`config.mk`:
```
export PLATFORM = asap7
export DESIGN_NAME = gpio_cmd_rx
export DESIGN_NICKNAME = d
export VERILOG_FILES = /design/src/rtl/gpio_pkg.sv /design/src/rtl/gpio_cmd_shadow.sv /design/src/rtl/gpio_cmd_rx.sv
export SDC_FILE = /design/constraint.sdc
export NUM_CORES = 1
export LEC_CHECK = 0
export BUFFER_PORTS_ARGS = -buffer_cell BUFx2_ASAP7_75t_R
export CAP_MARGIN = 20
export CORE_ASPECT_RATIO = 1.1
export CORE_MARGIN = 1
export CORE_UTILIZATION = 45
export CORNER = TC
export CTS_CLUSTER_DIAMETER = 40
export DETAILED_ROUTE_END_ITERATION = 7
export PLACE_DENSITY = 0.67
export SLEW_MARGIN = 0
export SYNTH_ARGS = -nofsm -noshare
export SYNTH_HDL_FRONTEND = slang
export SYNTH_SLANG_ARGS = --single-unit
export TNS_END_PERCENT = 5
```
`constraint.sdc`:
```
# times in ps, capacitances in fF
create_clock -name clk -period 315 [get_ports clk]
set_input_delay 15.75 -clock clk [delete_from_list [all_inputs] [get_ports clk]]
set_output_delay 15.75 -clock clk [all_outputs]
set_load 1 [all_outputs]
```
`src/rtl/gpio_pkg.sv`:
```
// gpio_pkg: frame constants, FSM states and param decode shared
// by the GPIO command receiver and the GPIO event reporter.
package gpio_pkg;

  localparam logic [7:0] GPIO_CMD_ID = 8'h67;
  localparam logic [7:0] PARAM_LEVEL = 8'h6c;
  localparam logic [7:0] PARAM_DIR   = 8'h64;
  localparam logic [7:0] PARAM_SET   = 8'h73;
  localparam logic [7:0] PARAM_CLR   = 8'h63;

  localparam logic [7:0] PAYLOAD_LEN = 8'd4;
  localparam logic [2:0] DATA_BYTES  = 3'd3;
  localparam int         SHADOW_W    = 24;

  typedef enum logic [2:0] {
    S_WAIT_IDLE,
    S_IDLE,
    S_EVT,
    S_LEN,
    S_PARAM,
    S_DATA,
    S_IGNORE
  } rx_state_e;

  typedef enum logic [1:0] {
    OP_LEVEL,
    OP_DIR,
    OP_SET,
    OP_CLR
  } gpio_op_e;

  typedef struct packed {
    logic     ok;
    gpio_op_e op;
  } param_dec_t;

  function automatic param_dec_t decode_param(
    input logic [7:0] code
  );
    param_dec_t d;
    d.ok = 1'b1;
    d.op = OP_LEVEL;
    unique case (1'b1)
      code == PARAM_LEVEL: d.op = OP_LEVEL;
      code == PARAM_DIR:   d.op = OP_DIR;
      code == PARAM_SET:   d.op = OP_SET;
      code == PARAM_CLR:   d.op = OP_CLR;
      default:             d.ok = 1'b0;
    endcase
    return d;
  endfunction

endpackage

```
`src/rtl/gpio_cmd_shadow.sv`:
```
// gpio_cmd_shadow: payload shift-in register with a saturating
// byte counter and an overflow flag for oversize frames.
module gpio_cmd_shadow
  import gpio_pkg::*;
(
  input  logic                clk,
  input  logic                reset_n,
  input  logic                clear,
  input  logic                shift,
  input  logic [7:0]          data,
  output logic [SHADOW_W-1:0] value,
  output logic [2:0]          count,
  output logic                overflow
);

  always_ff @(posedge clk or negedge reset_n) begin
    if (!reset_n) begin
      value    <= '0;
      count    <= '0;
      overflow <= 1'b0;
    end else if (clear) begin
      value    <= '0;
      count    <= '0;
      overflow <= 1'b0;
    end else if (shift) begin
      // a full payload is frozen; extra bytes only flag overflow
      if (count >= DATA_BYTES) begin
        overflow <= 1'b1;
      end else begin
        value <= {value[SHADOW_W-9:0], data};
      end
      if (count != 3'd7) begin
        count <= count + 3'd1;
      end
    end
  end

endmodule

```
`src/rtl/gpio_cmd_rx.sv`:
```
// gpio_cmd_rx: parses host GPIO command frames and commits level
// and direction updates atomically at end of frame.
module gpio_cmd_rx
  import gpio_pkg::*;
#(
  parameter int         GPIO_WIDTH = 24,
  parameter logic [7:0] CMD_ID     = GPIO_CMD_ID
) (
  input  logic                  clk,
  input  logic                  reset_n,
  input  logic [7:0]            in_data,
  input  logic                  in_frame_valid,
  input  logic                  in_data_latch,
  output logic [GPIO_WIDTH-1:0] gpio_level,
  output logic [GPIO_WIDTH-1:0] gpio_direction,
  output logic                  cmd_ack,
  output logic                  cmd_nak,
  output logic [7:0]            cmd_event_id
);

  rx_state_e     state;
  logic          len_ok;
  logic          param_ok;
  gpio_op_e      op;
  param_dec_t    dec;

  logic                  latch;
  logic                  frame_end;
  logic                  busy;
  logic                  commit;
  logic                  sh_clear;
  logic                  sh_shift;
  logic [SHADOW_W-1:0]   sh_value;
  logic [2:0]            sh_count;
  logic                  sh_ovf;
  logic [GPIO_WIDTH-1:0] pdata;

  assign latch     = in_frame_valid & in_data_latch;
  assign frame_end = ~in_frame_valid;
  assign dec       = decode_param(in_data);
  assign pdata     = sh_value[GPIO_WIDTH-1:0];

  // EVT..DATA are only reachable with valid high, so a low
  // sample there is exactly the 1-then-0 frame end
  assign busy = (state == S_EVT)   ||
                (state == S_LEN)   ||
                (state == S_PARAM) ||
                (state == S_DATA);

  assign commit = (state == S_DATA)       &&
                  (sh_count == DATA_BYTES) &&
                  !sh_ovf && len_ok && param_ok;

  assign sh_clear = (state == S_IDLE);
  assign sh_shift = (state == S_DATA) & latch;

  gpio_cmd_shadow u_shadow (
    .clk      (clk),
    .reset_n  (reset_n),
    .clear    (sh_clear),
    .shift    (sh_shift),
    .data     (in_data),
    .value    (sh_value),
    .count    (sh_count),
    .overflow (sh_ovf)
  );

  always_ff @(posedge clk or negedge reset_n) begin
    if (!reset_n) begin
      state          <= S_WAIT_IDLE;
      gpio_level     <= '0;
      gpio_direction <= '0;
      cmd_ack        <= 1'b0;
      cmd_nak        <= 1'b0;
      cmd_event_id   <= '0;
      len_ok         <= 1'b0;
      param_ok       <= 1'b0;
      op             <= OP_LEVEL;
    end else begin
      cmd_ack <= 1'b0;
      cmd_nak <= 1'b0;
      if (busy && frame_end) begin
        state <= S_IDLE;
        if (commit) begin
          cmd_ack <= 1'b1;
          unique case (op)
            OP_LEVEL: gpio_level <= pdata;
            OP_DIR:   gpio_direction <= pdata;
            OP_SET:   gpio_level <= gpio_level | pdata;
            OP_CLR:   gpio_level <= gpio_level & ~pdata;
          endcase
        end else begin
          cmd_nak <= 1'b1;
        end
      end else begin
        unique case (state)
          S_WAIT_IDLE: begin
            if (frame_end) state <= S_IDLE;
          end
          S_IDLE: begin
            len_ok   <= 1'b0;
            param_ok <= 1'b0;
            if (latch) begin
              state <= (in_data == CMD_ID) ?
                       S_EVT : S_IGNORE;
            end
          end
          S_EVT: begin
            if (latch) begin
              cmd_event_id <= in_data;
              state        <= S_LEN;
            end
          end
          S_LEN: begin
            if (latch) begin
              len_ok <= (in_data == PAYLOAD_LEN);
              state  <= S_PARAM;
            end
          end
          S_PARAM: begin
            if (latch) begin
              param_ok <= dec.ok;
              op       <= dec.op;
              state    <= S_DATA;
            end
          end
          S_DATA: begin
            state <= S_DATA;
          end
          S_IGNORE: begin
            if (frame_end) state <= S_IDLE;
          end
          default: state <= S_WAIT_IDLE;
        endcase
      end
    end
  end

endmodule
```
# Word level (Yosys, flattened, before mapping)

Cells that the tools add are included.

Bits in registers: 93
Input port bits: 12
Output and inout bits: 58
Logic and storage cells: 103

Add/subtract/negate cells: 1
Order comparisons: 1
Equal/unequal tests: 25
Multiplexer cells: 28
Bitwise operators: 7
Reductions and logical operators: 29

Operators with widths:

| kind                                                  | count |
|---|---|
| two-way mux 24 bit                                    | 3 |
| case mux 24 bit (3 select lines)                      | 1 |
| equality test 8 x 7 -> 1 bit, second input constant   | 5 |
| two-way mux 3 bit                                     | 10 |
| bitwise AND 24 bit                                    | 1 |
| inverter 24 bit                                       | 1 |
| bitwise OR 24 bit                                     | 1 |
| case mux 3 bit (6 select lines)                       | 1 |
| AND reduction 3 bit                                   | 6 |
| inequality test 3 x 2 -> 1 bit, second input constant | 5 |
| two-way mux 1 bit                                     | 10 |
| nonzero test 2 bit                                    | 5 |
| equality test 3 x 2 -> 1 bit, second input constant   | 3 |
| equality test 3 bit, second input constant            | 3 |
| equality test 8 x 3 -> 1 bit, second input constant   | 1 |
| inequality test 2 bit, second input constant          | 3 |
| case mux 2 bit (3 select lines)                       | 1 |
| AND reduction 2 bit                                   | 3 |
| logical AND 1 bit                                     | 5 |
| AND reduction 5 bit                                   | 1 |
| equality test 2 bit, second input constant            | 2 |
| case mux 1 bit (2 select lines)                       | 2 |
| OR reduction 4 bit                                    | 1 |
| adder 3 x 1 -> 3 bit, second input constant           | 1 |
| other kinds (12)                                      | 16 |

# Longest topological paths before layout

Gate-level depths: netlist of run 1.

Depth after elaboration: 7
Mapped depth: 8

# By module

From an unflattened synthesis of run 1, not the netlist that was laid out.

Cell total of the unflattened synthesis: 485
Area total of the unflattened synthesis: 70.319 sq um

Modules (own cells, without submodules):

| module          | times used | cells each | area an instance (sq um) | seq. area each (sq um) |
|---|---|---|---|---|
| gpio_cmd_rx     | 1          | 357        | 50.972                   | 24.640 |
| gpio_cmd_shadow | 1          | 128        | 19.348                   | 10.614 |

# Worst setup path before layout of run 1

OpenSTA, ideal clock, no wires.

Kind: register -> register
From: register state[0]
To: register u_shadow.value[4]
Library setup time: 28.2 ps
Arrival time: 252.2 ps
Data required time: 286.8 ps
Path slack: 34.6 ps
Cell stages (with the launch flop): 8
Path buffers: 4
Period minus slack after synthesis: 280.4 ps
Cell sequence: DFFASRHQNx1 > BUFx2 > OR3x1 > BUFx2 > OR3x1 > BUFx2 > BUFx3 > OAI22x1

Word-level cells in the longest chain between the ends: 4

RTL lines:

| item                                 | line                  | text |
|---|---|---|
| start: declaration                   | gpio_cmd_rx.sv:21     | `rx_state_e state;` |
| start signal: assignment             | gpio_cmd_rx.sv:104    | `state <= (in_data == CMD_ID) ?` |
| equality test 3 bit                  | gpio_cmd_rx.sv:55     | `assign sh_shift = (state == S_DATA) & latch;` |
| bitwise AND 1 bit                    | gpio_cmd_rx.sv:55     |  |
| nonzero test 2 bit (no source line)  | n/a                   |  |
| AND reduction 2 bit (no source line) | n/a                   |  |
| end signal: assignment               | gpio_cmd_shadow.sv:30 | `value <= {value[SHADOW_W-9:0], data};` |
| end: declaration                     | gpio_cmd_shadow.sv:11 | `output logic [SHADOW_W-1:0] value,` |

Parallel ways exist; a longest one is shown, timed or not.
A chain may end at the register's enable or synchronous reset.

# Worst setup path after layout of run 1

From: register u_shadow.count[0]
To: register gpio_level[21]

Word-level cells in the longest chain between the ends: 6

RTL lines:

| item                                 | line                  | text |
|---|---|---|
| start: declaration                   | gpio_cmd_shadow.sv:12 | `output logic [2:0] count,` |
| start signal: assignment             | gpio_cmd_shadow.sv:33 | `count <= count + 3'd1;` |
| equality test 3 x 2 -> 1 bit         | gpio_cmd_rx.sv:51     | `(sh_count == DATA_BYTES) &&` |
| logical AND 1 bit                    | gpio_cmd_rx.sv:50     | `assign commit = (state == S_DATA) &&` |
| logical AND 1 bit                    | gpio_cmd_rx.sv:51     |  |
| logical AND 1 bit (2 in a row)       | gpio_cmd_rx.sv:52     | `!sh_ovf && len_ok && param_ok;` |
| AND reduction 3 bit (no source line) | n/a                   |  |
| end signal: assignment               | gpio_cmd_rx.sv:87     | `OP_LEVEL: gpio_level <= pdata;` |
| end signal: assignment               | gpio_cmd_rx.sv:89     | `OP_SET: gpio_level <= gpio_level \| pdata;` |
| end signal: assignment               | gpio_cmd_rx.sv:90     | `OP_CLR: gpio_level <= gpio_level & ~pdata;` |
| end: declaration                     | gpio_cmd_rx.sv:14     | `output logic [GPIO_WIDTH-1:0] gpio_level,` |

No other way between the ends.

==> impl_metrics.py, run 1 <==
metrics = {
    "grt": {
        "gr-usage-all-layers_pct": 8.85,
        "grt_pass1_vias": 4385,
        "gr-total-overflow": 0,
        "grt_start_max_net_pins": 43,
        "grt_pass1_wl_um": 2200,
    },
    "logic_synthesis": {
        "syn_area_um2": 65.1,
        "synth_area_leaders": "DFFASRHQNx1 54%, INVx1 6.7%, AO221x1 5.6%, OAI22x1 5.4%, OR5x1 4.5%",
        "synth_area_per_cell_um2": 0.151,
        "yosysWarnings": 1,
        "ys_seq_elements": 93,
        "yosys.cell_types.count": 29,
        "netlist.area_leader.share_pct": 54.2,
        "syn_inst": 430,
        "synth.largest_area_cell": "DFFASRHQNx1",
        "synth_sequential_area_ratio_pct": 54.2,
    },
    "sta": {
        "final.setup.tns_ps": 0,
        "clock.fmax_mhz": 3540,
        "worst_slew_pin_slew_ps": 193,
        "setup_violations": 0,
        "rsz0062_at_grt": "no",
        "skew_ps": 3.79,
        "slew_headroom_pct": 39.8,
        "slew_violations": 0,
        "hold_violations": 0,
        "timing.final.crit_period_ps": 282,
        "period_share_pct": 89.6,
    },
    "drt": {
        "drt_pass1_iterations": 4,
        "num_vias": 4774,
        "routedWlPerCell_um": 1.91,
        "finalWirelength_um": 1360,
        "vias_per_cell": 6.73,
        "antenna_left": 0,
        "drc": 0,
        "drtIter0Drc": 163,
    },
    "clocking": {
        "clk_latency_ps": 65,
        "htreeDepth": 3,
        "cts_buffer_depth": 2,
        "cts_setup_buffers": 0,
        "post_cts_resized": 0,
        "ctsHoldBuffers": 24,
        "cts_tree": "done",
        "cts_root_buffer": "BUFx4",
        "numCtsBuffers": 9,
        "cts_sinks": 93,
        "clk_pin_slew_ps": 26,
    },
    "cells_and_area": {
        "final_cell_area_um2": 79.3,
        "syn2layout_area_growth_pct": 21.8,
        "nNetsFinal": 625,
        "drive_gt1_share_pct": 26.6,
        "diodes": 0,
    },
    "placement": {
        "io_buffer_count": 69,
        "dp_hpwl_um": 921,
        "dpl-instance-area_um2": 75.7,
        "place_congestion": 0.529,
    },
    "power_and_ir_drop": {
        "vdd_drop_max_mv": 2.66,
        "powerDensity_nw_per_um2": 7790,
        "p_int_uw": 399,
        "switching_share_pct": 35.4,
        "p_sw_uw": 219,
        "comb_power_share_pct": 24.4,
        "power.share.clock_pct": 33.8,
        "leakagePower_nw": 53.6,
        "p_seq_share_pct": 41.8,
    },
    "floorplan": {
        "die_w_um": 13.5,
        "design.core.area_um2": 142,
        "chipHeight_um": 14.6,
        "num_rows": 46,
        "die-area_um2": 197,
        "io-pin-count": 70,
        "start_util_pct": 46.0,
    },
    "hold_path": {
        "hp-class": "in -> reg",
    },
    "run": {
        "max-cap-violations": 0,
    },
    "critical_path": {
        "end_kind": "flip-flop",
        "cp.arrival_ps": 342,
        "start_kind": "flip-flop",
        "crit_type": "reg -> reg",
        "cp_data_required_time_ps": 375,
        "crit_fanout": 24,
    },
    "outcome": {
        "status": "finished clean",
    },
}
## path summary, 6_finish.rpt
check / startpoint / endpoint / slack, ps / depth (start not counted)
max: u_shadow.count[0] / gpio_level[21] / 33 / 4
min: in_data[7] / u_shadow.value[7] / 4 / 5
max reg2reg: u_shadow.count[0] / gpio_level[21] / 33 / 4
min reg2reg: u_shadow.overflow / u_shadow.overflow / 57 / 1
max in group asynchronous: reset_n / param_ok / 219 / 5
min in group asynchronous: reset_n / gpio_level[2] / 13 / 5
## layout by cell type, fill, tap and decap left out
master,synthesis,routed
AND2x2,5,5
AND3x1,28,28
AND4x1,2,2
AND5x1,4,4
AO21x1,12,12
AO221x1,25,25
AO22x1,1,1
AOI21x1,2,2
AOI22x1,1,1
BUFx10,0,2
BUFx2,20,96
BUFx3,5,15
BUFx4,0,9
BUFx6f,4,1
BUFx8,0,1
DFFASRHQNx1,93,93
INVx1,100,100
INVx3,1,1
NAND2x1,6,6
NOR2x1,12,12
NOR3x1,2,2
OA211x2,2,2
OA21x2,28,28
OAI21x1,5,5
OAI22x1,24,24
OR2x2,2,2
OR3x1,11,11
OR4x1,7,7
OR4x2,1,1
OR5x1,25,25
TIEHIx1,1,93
XNOR2x2,1,1
## power groups by stage
stage / Clock [mW] / Sequential [mW] / Combinational, mW
2_1_floorplan: 0 / 0.262 / 0.111
3_3_place_gp: 0 / 0.265 / 0.143
3_5_place_dp: 0 / 0.265 / 0.145
4_1_cts: 0.209 / 0.258 / 0.151
5_1_grt: 0.221 / 0.260 / 0.159
6_report: 0.209 / 0.258 / 0.151
## layer usage
layer	part of all wire (%)	GRT usage, %	wire length, um
M2	34	19.1	467
M3	52	18.5	705
M4	11	2.98	145
M5	2.7	2.60	37
M6	0	0	0
M7	0	0	0
## synth_stat cells, drive strengths merged
master / number
AND2: 5
AND3: 28
AND4: 2
AND5: 4
AO21: 12
AO22: 1
AO221: 25
AOI21: 2
AOI22: 1
BUF: 29
DFFASRHQN: 93
INV: 101
NAND2: 6
NOR2: 12
NOR3: 2
OA21: 28
OA211: 2
OAI21: 5
OAI22: 24
OR2: 2
OR3: 11
OR4: 8
OR5: 25
TIEHI: 1
XNOR2: 1
## flip-flops by register name (all words and copies together), names as in the netlist
signal,cells
cmd_event_id,8
gpio_level,24
gpio_direction,24
cmd_ack,1
u_shadow.overflow,1
u_shadow.value,24
op,2
state,3
len_ok,1
cmd_nak,1
u_shadow.count,3
param_ok,1
## logic make-up (layout without fill, tap and decap cells)
| family | Yosys count | count (layout) | share of synthesized area [%] |
|---|---|---|---|
| DFF | 93 | 93 | 54.2 |
| buffers and inverters | 130 | 225 | 10.6 |
| and+or+nand+nor | 105 | 105 | 15.9 |
| xor gates and xnor gates | 1 | 1 | 0.246 |
| other | 1 | 93 | 0.0672 |
| AOI/OAI and AO/OA | 100 | 100 | 19.0 |
## layout make-up
type	count	area, um2
Timing Repair Buffer	109	8.24
Sequential cell	93	35.3
Fill cell	771	62.2
Tap cell	92	2.68
Clock buffer	15	1.72
Tie cell	93	4.07
Inverter	101	4.45
Multi-Input combinational cell	206	22.9
## critical path, cell delays in order, from the launching register on
cell and delay (ps):
DFFASRHQNx1 79, OR2x2 39, OR3x1 39, OR4x2 75, AO221x1 41
## per-stage QoR
step                hold WS (ps)  utilization (%)  instances  setup WS [ps]  total power [mW]
finish                      4.40             56.0        709           32.9             0.618
global route                1.79             56.0        709           26.8             0.641
CTS                        0.754             56.0        708           35.6             0.618
detailed placement          40.6             53.5        669           40.2             0.410
global placement            40.3             53.5        669           44.1             0.408
floorplan                  -5.41                -        522           34.6             0.372
Power figures use the tool's default switching activity.
==> run 2, diff against run 1 <==
--- a/config.mk
+++ b/config.mk
@@ -13,9 +13,12 @@
 export CORNER = TC
 export CTS_CLUSTER_DIAMETER = 40
 export DETAILED_ROUTE_END_ITERATION = 7
-export PLACE_DENSITY = 0.67
+export PLACE_DENSITY = 0.66
+export SKIP_CTS_REPAIR_TIMING = 1
 export SLEW_MARGIN = 0
 export SYNTH_ARGS = -nofsm -noshare
 export SYNTH_HDL_FRONTEND = slang
+export SYNTH_HIERARCHICAL = 1
+export SYNTH_MINIMUM_KEEP_SIZE = 0
 export SYNTH_SLANG_ARGS = --single-unit
 export TNS_END_PERCENT = 5
==> constraint.sdc (replaced) <==
# times in ps, capacitances in fF
create_clock -name clk -period 350 [get_ports clk]
set_input_delay 17.5 -clock clk [delete_from_list [all_inputs] [get_ports clk]]
set_output_delay 17.5 -clock clk [all_outputs]
set_load 1 [all_outputs]
==> run 2 against run 1 <==
Global-route usage shrank 0.37 points. Non-clock buffer count decreased by 6. Cell count up 6.3%. Hold slack lost 0.56 ps. Utilization shrank 1.9 points. Clock power decreased by 7%. Largest power group unchanged. Highest routed layer unchanged.
==> impl_metrics.py, run 2 <==
metrics = {
    "outcome": {
        "status": "finished clean",
    },
    "cells_and_area": {
        "syn2layout_area_growth_pct": 18.6,
        "reg_top3": "gpio_direction x24, gpio_level x24, u_shadow/value x24",
        "nNetsFinal": 665,
        "diodes": 0,
        "final_cell_mix": "95 x INVx1, 93 x DFFASRHQNx1, 93 x TIEHIx1, 93 x BUFx2, 51 x OR5x1",
        "nFillCells": 849,
        "final_common_cell": "INVx1",
        "final_cell_area_um2": 83.4,
        "final_cell_count_no_fill": 754,
        "drive_gt1_share_pct": 30.7,
    },
    "sta": {
        "slew_headroom_pct": 32.5,
        "slew_violations": 0,
        "period_share_pct": 91.3,
        "final.setup.tns_ps": 0,
        "clock.fmax_mhz": 3130,
        "whs_ps": 3.84,
        "worst_slew_pin_slew_ps": 216,
        "setup_violations": 0,
        "hold_violations": 0,
        "rsz0062_at_grt": "no",
        "skew_ps": 4.60,
        "timing.final.crit_period_ps": 320,
    },
    "critical_path": {
        "cp.arrival_ps": 381,
        "crit_path_start": "u_shadow/count[0]",
        "reg2reg_to": "gpio_level[0]",
        "reg2reg_slack_ps": 30,
        "cp_data_required_time_ps": 411,
        "crit_fanout": 49,
        "reg2reg_depth": 6,
        "crit_type": "reg -> reg",
        "end_kind": "flip-flop",
        "start_kind": "flip-flop",
        "reg2reg_from": "u_shadow/count[0]",
    },
    "drt": {
        "dr_wl_m4_um": 110,
        "antenna_left": 0,
        "num_vias": 5066,
        "wl_m3_um": 767,
        "drtIter0Drc": 116,
        "vias_per_cell": 6.72,
        "drt_pass1_iterations": 4,
        "drc": 0,
        "routedWlPerCell_um": 1.96,
        "routedLengthm2_um": 555,
        "finalWirelength_um": 1480,
    },
    "power_and_ir_drop": {
        "comb_power_share_pct": 33.5,
        "powerDensity_nw_per_um2": 7990,
        "power_uw": 667,
        "p_int_uw": 399,
        "p_sw_uw": 268,
        "vdd_drop_max_mv": 2.99,
        "p_seq_share_pct": 37.3,
        "switching_share_pct": 40.1,
        "power.share.clock_pct": 29.2,
        "leakagePower_nw": 58.3,
    },
    "logic_synthesis": {
        "synth_sequential_area_ratio_pct": 50.1,
        "yosys.cell_types.count": 35,
        "yosysWarnings": 33,
        "synth.largest_area_cell": "DFFASRHQNx1",
        "synth_area_leaders": "DFFASRHQNx1 50%, OR5x1 8.5%, INVx1 5.9%, NOR2x1 5.5%, OA21x2 4.2%",
        "netlist.area_leader.share_pct": 50.1,
        "yosysMostFrequentCell": "INVx1",
        "synth_area_per_cell_um2": 0.145,
        "netlist_top_cells_count": "95 x INVx1, 93 x DFFASRHQNx1, 51 x OR5x1",
        "syn_area_um2": 70.3,
        "async_reset_ff_share_pct": 100,
        "synth-main-ff-cell": "DFFASRHQNx1",
        "ys_seq_elements": 93,
        "syn_inst": 485,
    },
    "grt": {
        "grt_pass1_vias": 4585,
        "grt_start_max_net_pins": 52,
        "gr-usage-all-layers_pct": 8.48,
        "grt_pass1_wl_um": 2290,
        "gr-total-overflow": 0,
    },
    "placement": {
        "dp.cells": 713,
        "io_buffer_count": 69,
        "dpl-instance-area_um2": 79.7,
        "place_congestion": 0.542,
        "dp_hpwl_um": 1040,
    },
    "floorplan": {
        "design.core.area_um2": 154,
        "chipHeight_um": 15.1,
        "start_util_pct": 45.7,
        "io-pin-count": 70,
        "num_rows": 48,
        "die-area_um2": 210,
        "die_w_um": 13.9,
    },
    "clocking": {
        "cts_tree": "done",
        "htreeDepth": 3,
        "cts_buffer_depth": 2,
        "clk_pin_slew_ps": 28,
        "clk_latency_ps": 66,
        "numCtsBuffers": 9,
        "cts_sinks": 93,
        "cts_root_buffer": "BUFx4",
    },
    "hold_path": {
        "hold_end": "state[1]",
        "worstHoldStart": "in_data_latch",
        "hold_depth": 3,
        "hp-class": "in -> reg",
    },
    "run": {
        "max-cap-violations": 0,
    },
}
run 2: cell count changes after synthesis, moves of 10 or more:
| cell | previous run | this run |
|---|---|---|
| AO22x2 | 0 | 19 |
| OA211x2 | 2 | 12 |
| NOR2x1 | 12 | 44 |
| AO221x1 | 25 | 1 |
| OR5x1 | 25 | 51 |
| AND3x1 | 28 | 12 |
| OAI22x1 | 24 | 9 |
run 2: how the worst max path moves through the flow:
stage	end	slack (ps)	cells past startpoint
after floorplan	u_shadow/value[16]	55	8
after detailed placement	u_shadow/value[14]	40	6
after CTS	u_shadow/value[14]	38	6
final	gpio_level[0]	30	6
after global placement	u_shadow/value[14]	45	6
after global routing	gpio_level[4]	29	6
run 2: power groups by stage:
stage | sequential [mW] | combinational [mW] | clock [mW]
6_report | 0.249 | 0.223 | 0.194
3_3_place_gp | 0.255 | 0.213 | 0
2_1_floorplan | 0.250 | 0.190 | 0
5_1_grt | 0.251 | 0.235 | 0.205
4_1_cts | 0.249 | 0.216 | 0.196
3_5_place_dp | 0.255 | 0.216 | 0
run 2: per-stage QoR:
step / setup WS (ps) / util [%]
after floorplan: 55.1 / -
after global placement: 45.2 / 51.8
after detailed placement: 39.6 / 51.8
after CTS: 38.1 / 53.0
after global routing: 28.5 / 54.2
final: 30.5 / 54.2
run 2: routing by layer:
layer | track usage [%] | part of all wire (%) | up-vias
M4 | 2.09 | 7.5 | 49
M2 | 18.9 | 38 | 2828
M1 | - | - | 1917
M6 | 0 | 0 | 0
M5 | 2.68 | 2.8 | 0
M7 | 0 | 0 | -
M3 | 17.6 | 52 | 272
run 2: final cells by class:
cell class	count	area (um2)	area share (%)
Sequential cell	93	35.3	42.3
Multi-Input combinational cell	255	27.3	32.7
Timing Repair Buffer	103	7.77	9.32
Inverter	98	4.36	5.23
Tie cell	93	4.07	4.88
Tap cell	96	2.80	3.36
Clock buffer	12	1.53	1.84
Clock inverter	4	0.321	0.385
run 2: kinds of logic after synthesis:
kind of cell    after synthesis  synth area share [%]
xor+xnor                      1                 0.249
simple gates                151                  21.4
compound gates              103                  17.2
other cells                   2                 0.124
flops                        93                  50.1
buf+inv                     135                  10.9
run 2: critical path: stages (launching register included):
cell	delay, ps
DFFASRHQNx1	80
INVx1	34
INVx1	13
OR4x1	38
BUFx3	41
OR5x1	58
AO22x1	28
==> run 3, diff against run 2 <==
--- a/config.mk
+++ b/config.mk
@@ -7,13 +7,15 @@
 export LEC_CHECK = 0
 export BUFFER_PORTS_ARGS = -buffer_cell BUFx2_ASAP7_75t_R
 export CAP_MARGIN = 20
+export CELL_PAD_IN_SITES_DETAIL_PLACEMENT = 1
+export CELL_PAD_IN_SITES_GLOBAL_PLACEMENT = 1
 export CORE_ASPECT_RATIO = 1.1
 export CORE_MARGIN = 1
-export CORE_UTILIZATION = 45
+export CORE_UTILIZATION = 51
 export CORNER = TC
 export CTS_CLUSTER_DIAMETER = 40
 export DETAILED_ROUTE_END_ITERATION = 7
-export PLACE_DENSITY = 0.66
+export PLACE_DENSITY_LB_ADDON = 0.1
 export SKIP_CTS_REPAIR_TIMING = 1
 export SLEW_MARGIN = 0
 export SYNTH_ARGS = -nofsm -noshare
==> constraint.sdc (replaced) <==
# times in ps, capacitances in fF
create_clock -name clk -period 350 [get_ports clk]
set_input_delay 0 -clock clk [delete_from_list [all_inputs] [get_ports clk]]
set_output_delay 0 -clock clk [all_outputs]
set_load 1 [all_outputs]
==> run 3 against run 2 <==
Design area rose by 0.70%. Total power increased by 0.90%. Clock skew decreased by 0.32 ps. Count of clock-buffer cells in the layout rose by 2. Utilization up 8.0 points. Fmax rose by 0.29%. Sequential share of layout area is 0.29 points lower. First-iteration DRC count is 22% higher.
==> impl_metrics.py, run 3 (same netlist as run 2, synthesis figures left out) <==
metrics = {
    "critical_path": {
        "cp.arrival_ps": 380,
        "crit_type": "reg -> reg",
        "reg2reg_from": "u_shadow/count[0]",
        "reg2reg_to": "gpio_level[2]",
        "end_kind": "flip-flop",
        "start_kind": "flip-flop",
        "crit_fanout": 49,
        "crit_path_start": "u_shadow/count[0]",
        "reg2reg_slack_ps": 31,
        "reg2reg_depth": 6,
        "cp_data_required_time_ps": 411,
    },
    "cells_and_area": {
        "final_common_cell": "BUFx2",
        "reg_top3": "gpio_direction x24, gpio_level x24, u_shadow/value x24",
        "final_cell_mix": "110 x BUFx2, 95 x INVx1, 93 x DFFASRHQNx1, 93 x TIEHIx1, 51 x OR5x1",
        "diodes": 0,
        "nNetsFinal": 680,
        "final_cell_area_um2": 84.0,
        "nFillCells": 1055,
        "final_cell_count_no_fill": 762,
        "drive_gt1_share_pct": 32.1,
        "fin_util_pct": 62.1,
        "multi_input_area_um2": 27.3,
        "regArea_um2": 35.3,
        "syn2layout_area_growth_pct": 19.4,
    },
    "hold_path": {
        "hold_depth": 5,
        "worstHoldStart": "in_data[5]",
        "hp-class": "in -> reg",
        "hold_end": "len_ok",
    },
    "sta": {
        "period_share_pct": 91.0,
        "timing.final.crit_period_ps": 319,
        "setup_violations": 0,
        "slew_violations": 0,
        "clock.fmax_mhz": 3140,
        "worst_slew_pin_slew_ps": 162,
        "skew_ps": 4.28,
        "final.setup.tns_ps": 0,
        "whs_ps": 0.646,
        "hold_violations": 0,
        "rsz0062_at_grt": "no",
        "fin_ws_ps": 31.4,
        "slew_headroom_pct": 49.5,
    },
    "clocking": {
        "cts_sinks": 93,
        "numCtsBuffers": 9,
        "clk_latency_ps": 65,
        "cts_tree": "done",
        "cts_root_buffer": "BUFx4",
        "clk_pin_slew_ps": 25,
        "htreeDepth": 3,
        "cts_buffer_depth": 2,
    },
    "run": {
        "max-cap-violations": 0,
    },
    "floorplan": {
        "design.core.area_um2": 135,
        "io-pin-count": 70,
        "start_util_pct": 52.0,
        "num_rows": 45,
        "die-area_um2": 189,
        "die_w_um": 13.2,
        "chipHeight_um": 14.3,
    },
    "grt": {
        "gr-usage-all-layers_pct": 10.2,
        "grt_pass1_vias": 4891,
        "gr-total-overflow": 0,
        "grt_start_max_net_pins": 66,
        "grt_pass1_wl_um": 2480,
    },
    "placement": {
        "place_congestion": 0.558,
        "io_buffer_count": 69,
        "dp.cells": 708,
        "dpl-instance-area_um2": 79.6,
        "dp_slack_ps": 39.5,
        "dp_hpwl_um": 1110,
    },
    "drt": {
        "vias_per_cell": 6.94,
        "num_vias": 5287,
        "drc": 0,
        "finalWirelength_um": 1630,
        "drt_pass1_iterations": 4,
        "routedWlPerCell_um": 2.14,
        "antenna_left": 0,
        "drtIter0Drc": 141,
    },
    "power_and_ir_drop": {
        "powerDensity_nw_per_um2": 8010,
        "vdd_drop_max_mv": 3.12,
        "power_uw": 673,
        "leakagePower_nw": 59.0,
    },
    "outcome": {
        "status": "finished clean",
    },
}
run 3: cell types whose count changed in the layout (fill, tap and decap cells not counted):
| cell | delta |
|---|---|
| BUFx8 | +2 |
| INVx5 | -1 |
| INVx3 | -2 |
| BUFx6f | +1 |
| BUFx10 | -4 |
| BUFx3 | +1 |
| BUFx2 | +17 |
run 3: critical path, stage by stage, from the launching register on:
cell         delay, ps
DFFASRHQNx1         79
INVx1               34
INVx1               13
OR4x1               38
BUFx3               44
OR5x1               58
AO22x2              28
run 3: cell type report:
cell class / count / share of cell area, %
inverter: 98 / 5.19
clock buffer: 14 / 1.77
timing repair buffer: 118 / 10.5
sequential: 93 / 42.0
tap: 90 / 3.12
clock inverter: 1 / 0.0868
tie: 93 / 4.84
multi-input combinational: 255 / 32.5
run 3: worst max-delay path by stage:
stage	endpoint	slack, ps	depth (start not counted)
2_1_floorplan	u_shadow/value[16]	55	8
3_3_place_gp	u_shadow/value[14]	46	6
3_5_place_dp	u_shadow/value[14]	40	6
4_1_cts	gpio_level[4]	37	5
5_1_grt	gpio_level[0]	23	6
6_report	gpio_level[2]	31	6
run 3: power by group:
group          internal, mW  switching (mW)  total [mW]
logic                0.0975           0.151       0.248
clock network        0.0750           0.100       0.176
registers             0.227          0.0217       0.249
total                 0.400           0.273       0.673
run 3: metal layers:
metal | global-route usage, % | wire length (um) | up-vias
M7 | 0 | 0 | -
M6 | 0 | 0 | 0
M5 | 2.84 | 39 | 0
M4 | 2.30 | 132 | 47
M3 | 21.8 | 878 | 316
M2 | 22.4 | 582 | 2977
M1 | - | - | 1947
